===== src/rtl/sobel_grad.sv =====
// Streaming 3x3 Sobel gradient stage: two line buffers build the window, then
// a 2-stage pipeline produces a saturated |Gx|+|Gy| magnitude and a quantized direction.
module sobel_grad #(
  parameter int IMG_WIDTH = 64
) (
  input  logic       i_clk,
  input  logic       i_rst_n,
  input  logic       i_valid,
  input  logic       i_frame_start,
  input  logic       i_row_end,
  input  logic [7:0] i_pixel,
  output logic       o_valid,
  output logic       o_row_end,
  output logic [7:0] o_magnitude,
  output logic [1:0] o_direction
);
  localparam int CW = (IMG_WIDTH > 2) ? $clog2(IMG_WIDTH) : 1;

  logic [CW-1:0] col_q, col_d, cur_col;
  logic [1:0]    row_q, row_d, cur_row;
  logic          row_last;

  // frame_start overrides the stored position for this very pixel
  assign cur_col  = i_frame_start ? '0 : col_q;
  assign cur_row  = i_frame_start ? '0 : row_q;
  assign row_last = i_row_end || (cur_col == CW'(IMG_WIDTH - 1));

  always_comb begin
    col_d = col_q;
    row_d = row_q;
    if (i_valid) begin
      if (row_last) begin
        col_d = '0;
        row_d = (cur_row == 2'd2) ? 2'd2 : cur_row + 2'd1;
      end else begin
        col_d = cur_col + CW'(1);
        row_d = cur_row;
      end
    end
  end

  always_ff @(posedge i_clk or negedge i_rst_n) begin
    if (!i_rst_n) begin
      col_q <= '0;
      row_q <= '0;
    end else begin
      col_q <= col_d;
      row_q <= row_d;
    end
  end

  // Line buffers: A holds row r-1, B holds row r-2. No reset; interior gating hides stale data.
  logic [7:0] lb_a [IMG_WIDTH];
  logic [7:0] lb_b [IMG_WIDTH];

  always_ff @(posedge i_clk) begin
    if (i_valid) begin
      lb_b[cur_col] <= lb_a[cur_col];
      lb_a[cur_col] <= i_pixel;
    end
  end

  // win_q[column][row]: column 0 oldest (left), row 0 top, row 2 incoming
  logic [2:0][2:0][7:0] win_q;
  logic [2:0]           vld_pipe_q, re_pipe_q;

  always_ff @(posedge i_clk or negedge i_rst_n) begin
    if (!i_rst_n) begin
      win_q      <= '0;
      vld_pipe_q <= '0;
      re_pipe_q  <= '0;
    end else begin
      if (i_valid) begin
        win_q[0] <= win_q[1];
        win_q[1] <= win_q[2];
        win_q[2] <= {i_pixel, lb_a[cur_col], lb_b[cur_col]};
      end
      vld_pipe_q <= {vld_pipe_q[1:0], i_valid && (cur_row == 2'd2) && (cur_col >= CW'(2))};
      re_pipe_q  <= {re_pipe_q[1:0], i_valid && row_last};
    end
  end

  function automatic logic [10:0] wsum(input logic [7:0] a, input logic [7:0] b,
                                       input logic [7:0] c);
    return {3'b0, a} + {2'b0, b, 1'b0} + {3'b0, c};
  endfunction

  logic        [10:0] gx_pos, gx_neg, gy_pos, gy_neg;
  logic signed [10:0] gx_q, gy_q;

  assign gx_pos = wsum(win_q[2][0], win_q[2][1], win_q[2][2]);
  assign gx_neg = wsum(win_q[0][0], win_q[0][1], win_q[0][2]);
  assign gy_pos = wsum(win_q[0][2], win_q[1][2], win_q[2][2]);
  assign gy_neg = wsum(win_q[0][0], win_q[1][0], win_q[2][0]);

  always_ff @(posedge i_clk or negedge i_rst_n) begin
    if (!i_rst_n) begin
      gx_q <= '0;
      gy_q <= '0;
    end else begin
      gx_q <= signed'(gx_pos - gx_neg);
      gy_q <= signed'(gy_pos - gy_neg);
    end
  end

  logic [9:0]  ax, ay;
  logic [10:0] mag_sum;
  logic [12:0] ax2, ax5, ay2, ay5;
  logic [7:0]  mag_d;
  logic [1:0]  dir_d;

  assign ax      = gx_q[10] ? 10'(-gx_q) : gx_q[9:0];
  assign ay      = gy_q[10] ? 10'(-gy_q) : gy_q[9:0];
  assign mag_sum = {1'b0, ax} + {1'b0, ay};
  assign mag_d   = (mag_sum > 11'd255) ? 8'd255 : mag_sum[7:0];
  assign ax2     = {2'b0, ax, 1'b0};
  assign ay2     = {2'b0, ay, 1'b0};
  assign ax5     = {1'b0, ax, 2'b0} + {3'b0, ax};
  assign ay5     = {1'b0, ay, 2'b0} + {3'b0, ay};

  // tan(22.5) ~ 2/5 and tan(67.5) ~ 5/2 set the sector boundaries
  always_comb begin
    dir_d = 2'd3;
    if (ay5 <= ax2)
      dir_d = 2'd0;
    else if (ay2 >= ax5)
      dir_d = 2'd2;
    else if ((gx_q > 0 && gy_q > 0) || (gx_q < 0 && gy_q < 0))
      dir_d = 2'd1;
  end

  always_ff @(posedge i_clk or negedge i_rst_n) begin
    if (!i_rst_n) begin
      o_magnitude <= '0;
      o_direction <= '0;
    end else begin
      o_magnitude <= mag_d;
      o_direction <= dir_d;
    end
  end

  assign o_valid   = vld_pipe_q[2];
  assign o_row_end = vld_pipe_q[2] & re_pipe_q[2];

endmodule


===== config.mk =====
export PLATFORM = asap7
export DESIGN_NAME = sobel_grad
export DESIGN_NICKNAME = d
export VERILOG_FILES = /design/src/rtl/sobel_grad.sv
export SDC_FILE = /design/constraint.sdc
export NUM_CORES = 1
export LEC_CHECK = 0
export BUFFER_PORTS_ARGS = -buffer_cell BUFx4_ASAP7_75t_R
export CORE_ASPECT_RATIO = 1.5
export CORE_MARGIN = 1
export CORE_UTILIZATION = 39
export CORNER = TC
export DETAILED_ROUTE_END_ITERATION = 16
export HOLD_SLACK_MARGIN = 3.0
export MAX_ROUTING_LAYER = M5
export SYNTH_ARGS = -nofsm -noshare
export SYNTH_HDL_FRONTEND = slang
export SYNTH_SLANG_ARGS = --single-unit

===== constraint.sdc =====
# times in ps, capacitances in fF
create_clock -name i_clk -period 1170 [get_ports i_clk]
set_input_delay 292.5 -clock i_clk [delete_from_list [all_inputs] [get_ports i_clk]]
set_output_delay 292.5 -clock i_clk [all_outputs]
set_load 1 [all_outputs]

==> flow_summary_export.csv <==
group,metric,value,unit
status,status,"finished clean",
place,placement.setup.worst_slack,239.4,ps
global_route,largest_net_degree_at_the_start_of_global_routing,115,
global_route,globalRouteOverflowTotal,0,
worst_setup_path,reg2reg_slack,430,ps
sta,post-route-worst-setup-slack,321.5,ps
worst_setup_path,worst_setup_path_start_kind,"input pin",
detailed_routing,first_iter_violations,1149,
power_and_ir_drop,power.sequential.fraction,0.353,
power_and_ir_drop,cellLeakagePower,0.8428,µW
logic_synthesis,yosys_most_used_dff,"DFFHQNx1_ASAP7_75t_R",
power_and_ir_drop,comb_power_share,0.389,
sta,max_freq,1179,MHz
sta,worst_slew_margin_rel,0.1981,
floorplanning,die-area,2300,µm²
clocking,numCtsBuffers,56,
worst_setup_path,worst_setup_path_end_kind,"flop",
logic_synthesis,synthTopCellsByArea,"DFFHQNx1_ASAP7_75t_R (36%), OA21x2_ASAP7_75t_R (11%), NAND2x1_ASAP7_75t_R (9.2%)",
logic_synthesis,synthDominantAreaCellType,"DFFHQNx1_ASAP7_75t_R",
global_route,gr-usage-all-layers,0.1301,
worst_setup_path,worst-endpoint-arrival,935,ps
worst_setup_path,path_class,"in2reg",
power_and_ir_drop,power_density,4500,nW/µm²
power_and_ir_drop,fraction_of_power_spent_switching_nets,0.3252,
floorplanning,core-area,2102,µm²
clocking,post_cts_hold_buffer_count,0,
logic_synthesis,synth_simple_gate_area_frac,0.2139,
min_path,worst_hold_path_type,"reg2reg",
detailed_routing,ant_nets,0,
logic_synthesis,synthesized_area_fraction_occupied_by_xor_and_xnor_cells,0.01464,
logic_synthesis,synth_cell_types,45,
worst_setup_path,max_stage_delay,93,ps
power_and_ir_drop,cellInternalPower,2567,µW
floorplanning,floorplan.die.width,39.50,µm
power_and_ir_drop,switching_component_of_the_power,1237,µW
global_route,grt_pass1_wl,29.06,mm
sta,setup_viol,0,
clocking,ctsResizeCount,0,
clocking,ctsHtreeMaxLevel,2,
power_and_ir_drop,clock_power_share,0.258,
clocking,clk_pin_slew,21,ps
sta,timing_hold_violations_final,0,
clocking,clock_tree.buffer_depth,3,
layout,final_net_count,6065,
worst_setup_path,crit_path_top_delay_cell,"INVx1_ASAP7_75t_R",
layout,fillCellCount,9740,
global_route,first_global_vias,48201,
sta,finalCritPeriodShare,0.7252,
logic_synthesis,syn_avg_cell_area,0.1316,µm²
clocking,cts_tree,"built",
sta,rsz0062_at_grt,"no",
sta,timing.setup.tns,0,ps
layout,area_delta_synth_final,2.804,%
place,port_buffers,24,
logic_synthesis,complex_gate_fraction_of_the_synthesized_area,0.2680,
power_and_ir_drop,vdd_drop_max,5429,µV
layout,antenna_cells,0,
worst_setup_path,cpMostUsedCell,"OA21x2_ASAP7_75t_R",
detailed_routing,detail_route.wl_per_cell,3.030,µm
sta,fin_crit,848.5,ps
logic_synthesis,synth.top_cell.area_share,0.3630,
clocking,clkLatencyLatePin,101,ps
logic_synthesis,synthesis.yosys.warnings,1,
worst_setup_path,worst_ep_required_time,1256,ps
place,gp_routability_congestion,0.6355,
logic_synthesis,synthesis.instances,6249,
power_and_ir_drop,power,3805,µW
logic_synthesis,syn-cell-area,822.5,µm²
logic_synthesis,synth_comb_area_leader,"compound AO/OA/AOI/OAI gates",
logic_synthesis,yosysSeqAreaShare,0.4170,
place,detailedPlacementHpwl,12.11,mm
detailed_routing,drc_errors,0,
floorplanning,die_h,58.24,µm
job,max-cap-violations,0,
layout,final_layout_size_suffix_gt1_frac,0.3287,
detailed_routing,wl,19.84,mm
sta,worst_tran_pin_value,256.6,ps
detailed_routing,vias,54261,
floorplanning,start_util,0.3914,
logic_synthesis,yosys.area_share.adder,0.02274,
detailed_routing,drt_pre_antenna_iters,5,
worst_setup_path,cp_cell_sequence,"BUFx4, INVx1, AND3x1, AO32x1, OA222x2, AOI211x1, OA21x2, OR4x1, BUFx6f, OA21x2",
floorplanning,site_rows,208,
clocking,cts_setup_buffers,0,
sta,finalClockSkew,15.18,ps
logic_synthesis,synth.ff_latch_count,1141,
sta,finalMaxSlewViolations,0,
layout,final_core_util,0.4023,
clocking,clock_tree.root_cell,"BUFx16f_ASAP7_75t_R",
clocking,clock-sinks,1141,
logic_synthesis,async_flop_share,0.1025,
worst_setup_path,worstPathMaxFanout,57,
floorplanning,num_io_pins,25,
detailed_routing,post_drt_via_cell_ratio,8.287,
path summary, 6_finish.rpt:
path | from | to | depth (start not counted)
worst min register to register | re_pipe_q[0] | re_pipe_q[1] | 1
min in group asynchronous | i_rst_n | vld_pipe_q[2] | 1
worst max-delay path | i_frame_start | lb_b[46][3] | 10
worst min-delay path | re_pipe_q[0] | re_pipe_q[1] | 1
max in group asynchronous | i_rst_n | win_q[46] | 2
worst max register to register | col_q[0] | lb_b[53][5] | 11
layer usage:
layer  routed length [µm]  vias to the layer above  track usage  part of all wire
M2                   7262                    31526       0.2138              0.37
M5                    407                        0      0.01567             0.021
M7                      0                        -            -                 0
M6                      0                        0            -                 0
M4                   1145                      191      0.01068             0.058
M3                  11020                     2296       0.2375              0.56
M1                      -                    20248            -                 -
through the flow:
stage	cells	cell area, µm²	hold slack (ps)
finish	6548	845.6	44.95
detailed placement	6442	813.9	46.91
global placement	6442	813.9	46.88
floorplan	6365	827.6	46.63
global route	6548	845.6	47.40
CTS	6548	845.6	46.41
state kept, by name (all words and copies together), names as in the netlist:
name and cells:
col_q 6, gx_q 10, gy_q 11, lb_a 512, lb_b 512, o_direction 2
o_magnitude 8, re_pipe_q 3, row_q 2, vld_pipe_q 3, win_q 72
power groups by stage:
stage / Combinational (µW) / Sequential (µW) / Clock [µW]
after global routing: 1540 / 1350 / 1020
after detailed placement: 1480 / 1380 / 0
final: 1480 / 1340 / 983
after CTS: 1480 / 1350 / 991
after global placement: 1470 / 1380 / 0
after floorplan: 1370 / 1350 / 0
worst max-delay path: cells and delay by family:
| family | cells | cell delay [ps] |
|---|---|---|
| AND/OR/NAND/NOR | 2 | 176 |
| buffers and inverters | 3 | 196 |
| AO/OA/AOI/OAI | 5 | 187 |
cells in the mapped netlist, types with 13 or more instances:
master	count
AND2x2_ASAP7_75t_R	527
AND3x1_ASAP7_75t_R	128
AND4x1_ASAP7_75t_R	21
AO21x1_ASAP7_75t_R	789
AO221x1_ASAP7_75t_R	53
AO32x1_ASAP7_75t_R	36
AOI211x1_ASAP7_75t_R	22
AOI21x1_ASAP7_75t_R	60
AOI22x1_ASAP7_75t_R	15
BUFx2_ASAP7_75t_R	548
BUFx3_ASAP7_75t_R	13
DFFASRHQNx1_ASAP7_75t_R	117
DFFHQNx1_ASAP7_75t_R	1024
FAx1_ASAP7_75t_R	73
INVx1_ASAP7_75t_R	242
MAJx2_ASAP7_75t_R	29
NAND2x1_ASAP7_75t_R	866
NOR2x1_ASAP7_75t_R	315
OA211x2_ASAP7_75t_R	129
OA21x2_ASAP7_75t_R	865
OA222x2_ASAP7_75t_R	32
OA22x2_ASAP7_75t_R	32
OA33x2_ASAP7_75t_R	32
OAI21x1_ASAP7_75t_R	35
OR2x2_ASAP7_75t_R	15
OR3x1_ASAP7_75t_R	92
OR4x1_ASAP7_75t_R	22
XNOR2x2_ASAP7_75t_R	62
layout by cell type (no fill, tap or decap), drive strengths merged, types with 15 or more instances in the layout:
| cell | instances |
|---|---|
| OA21 | 865 |
| AO32 | 36 |
| TIEHI | 117 |
| AOI21 | 60 |
| OA33 | 32 |
| MAJ | 29 |
| OR4 | 22 |
| AND4 | 21 |
| NOR2 | 315 |
| OR2 | 15 |
| AOI211 | 22 |
| BUF | 211 |
| NAND2 | 866 |
| AO221 | 53 |
| FA | 73 |
| OR3 | 92 |
| DFFHQN | 1024 |
| AND3 | 129 |
| AND2 | 528 |
| OA211 | 129 |
| INV | 260 |
| OA222 | 32 |
| AO21 | 790 |
| XNOR2 | 63 |
| AOI22 | 15 |
| OAI21 | 35 |
| OA22 | 32 |
| DFFASRHQN | 117 |
kinds of logic after synthesis:
| logic type | count (synthesis) |
|---|---|
| and+or+nand+nor | 1997 |
| adders and majority gates | 102 |
| DFF | 1141 |
| AOI/OAI and AO/OA | 2122 |
| xor gates and xnor gates | 75 |
| buffers and inverters | 811 |
| other | 1 |
layout make-up:
class | instances | area [µm²] | area share
tie | 117 | 5.118 | 0.006052
timing repair buffer | 121 | 12.68 | 0.01500
tap | 521 | 15.19 | 0.01797
multi-input combinational | 4296 | 427.1 | 0.5051
clock inverter | 16 | 1.910 | 0.002259
clock buffer | 90 | 29.71 | 0.03514
sequential | 1141 | 343.0 | 0.4056
inverter | 246 | 10.89 | 0.01288
(Power assumes the default switching activity.)
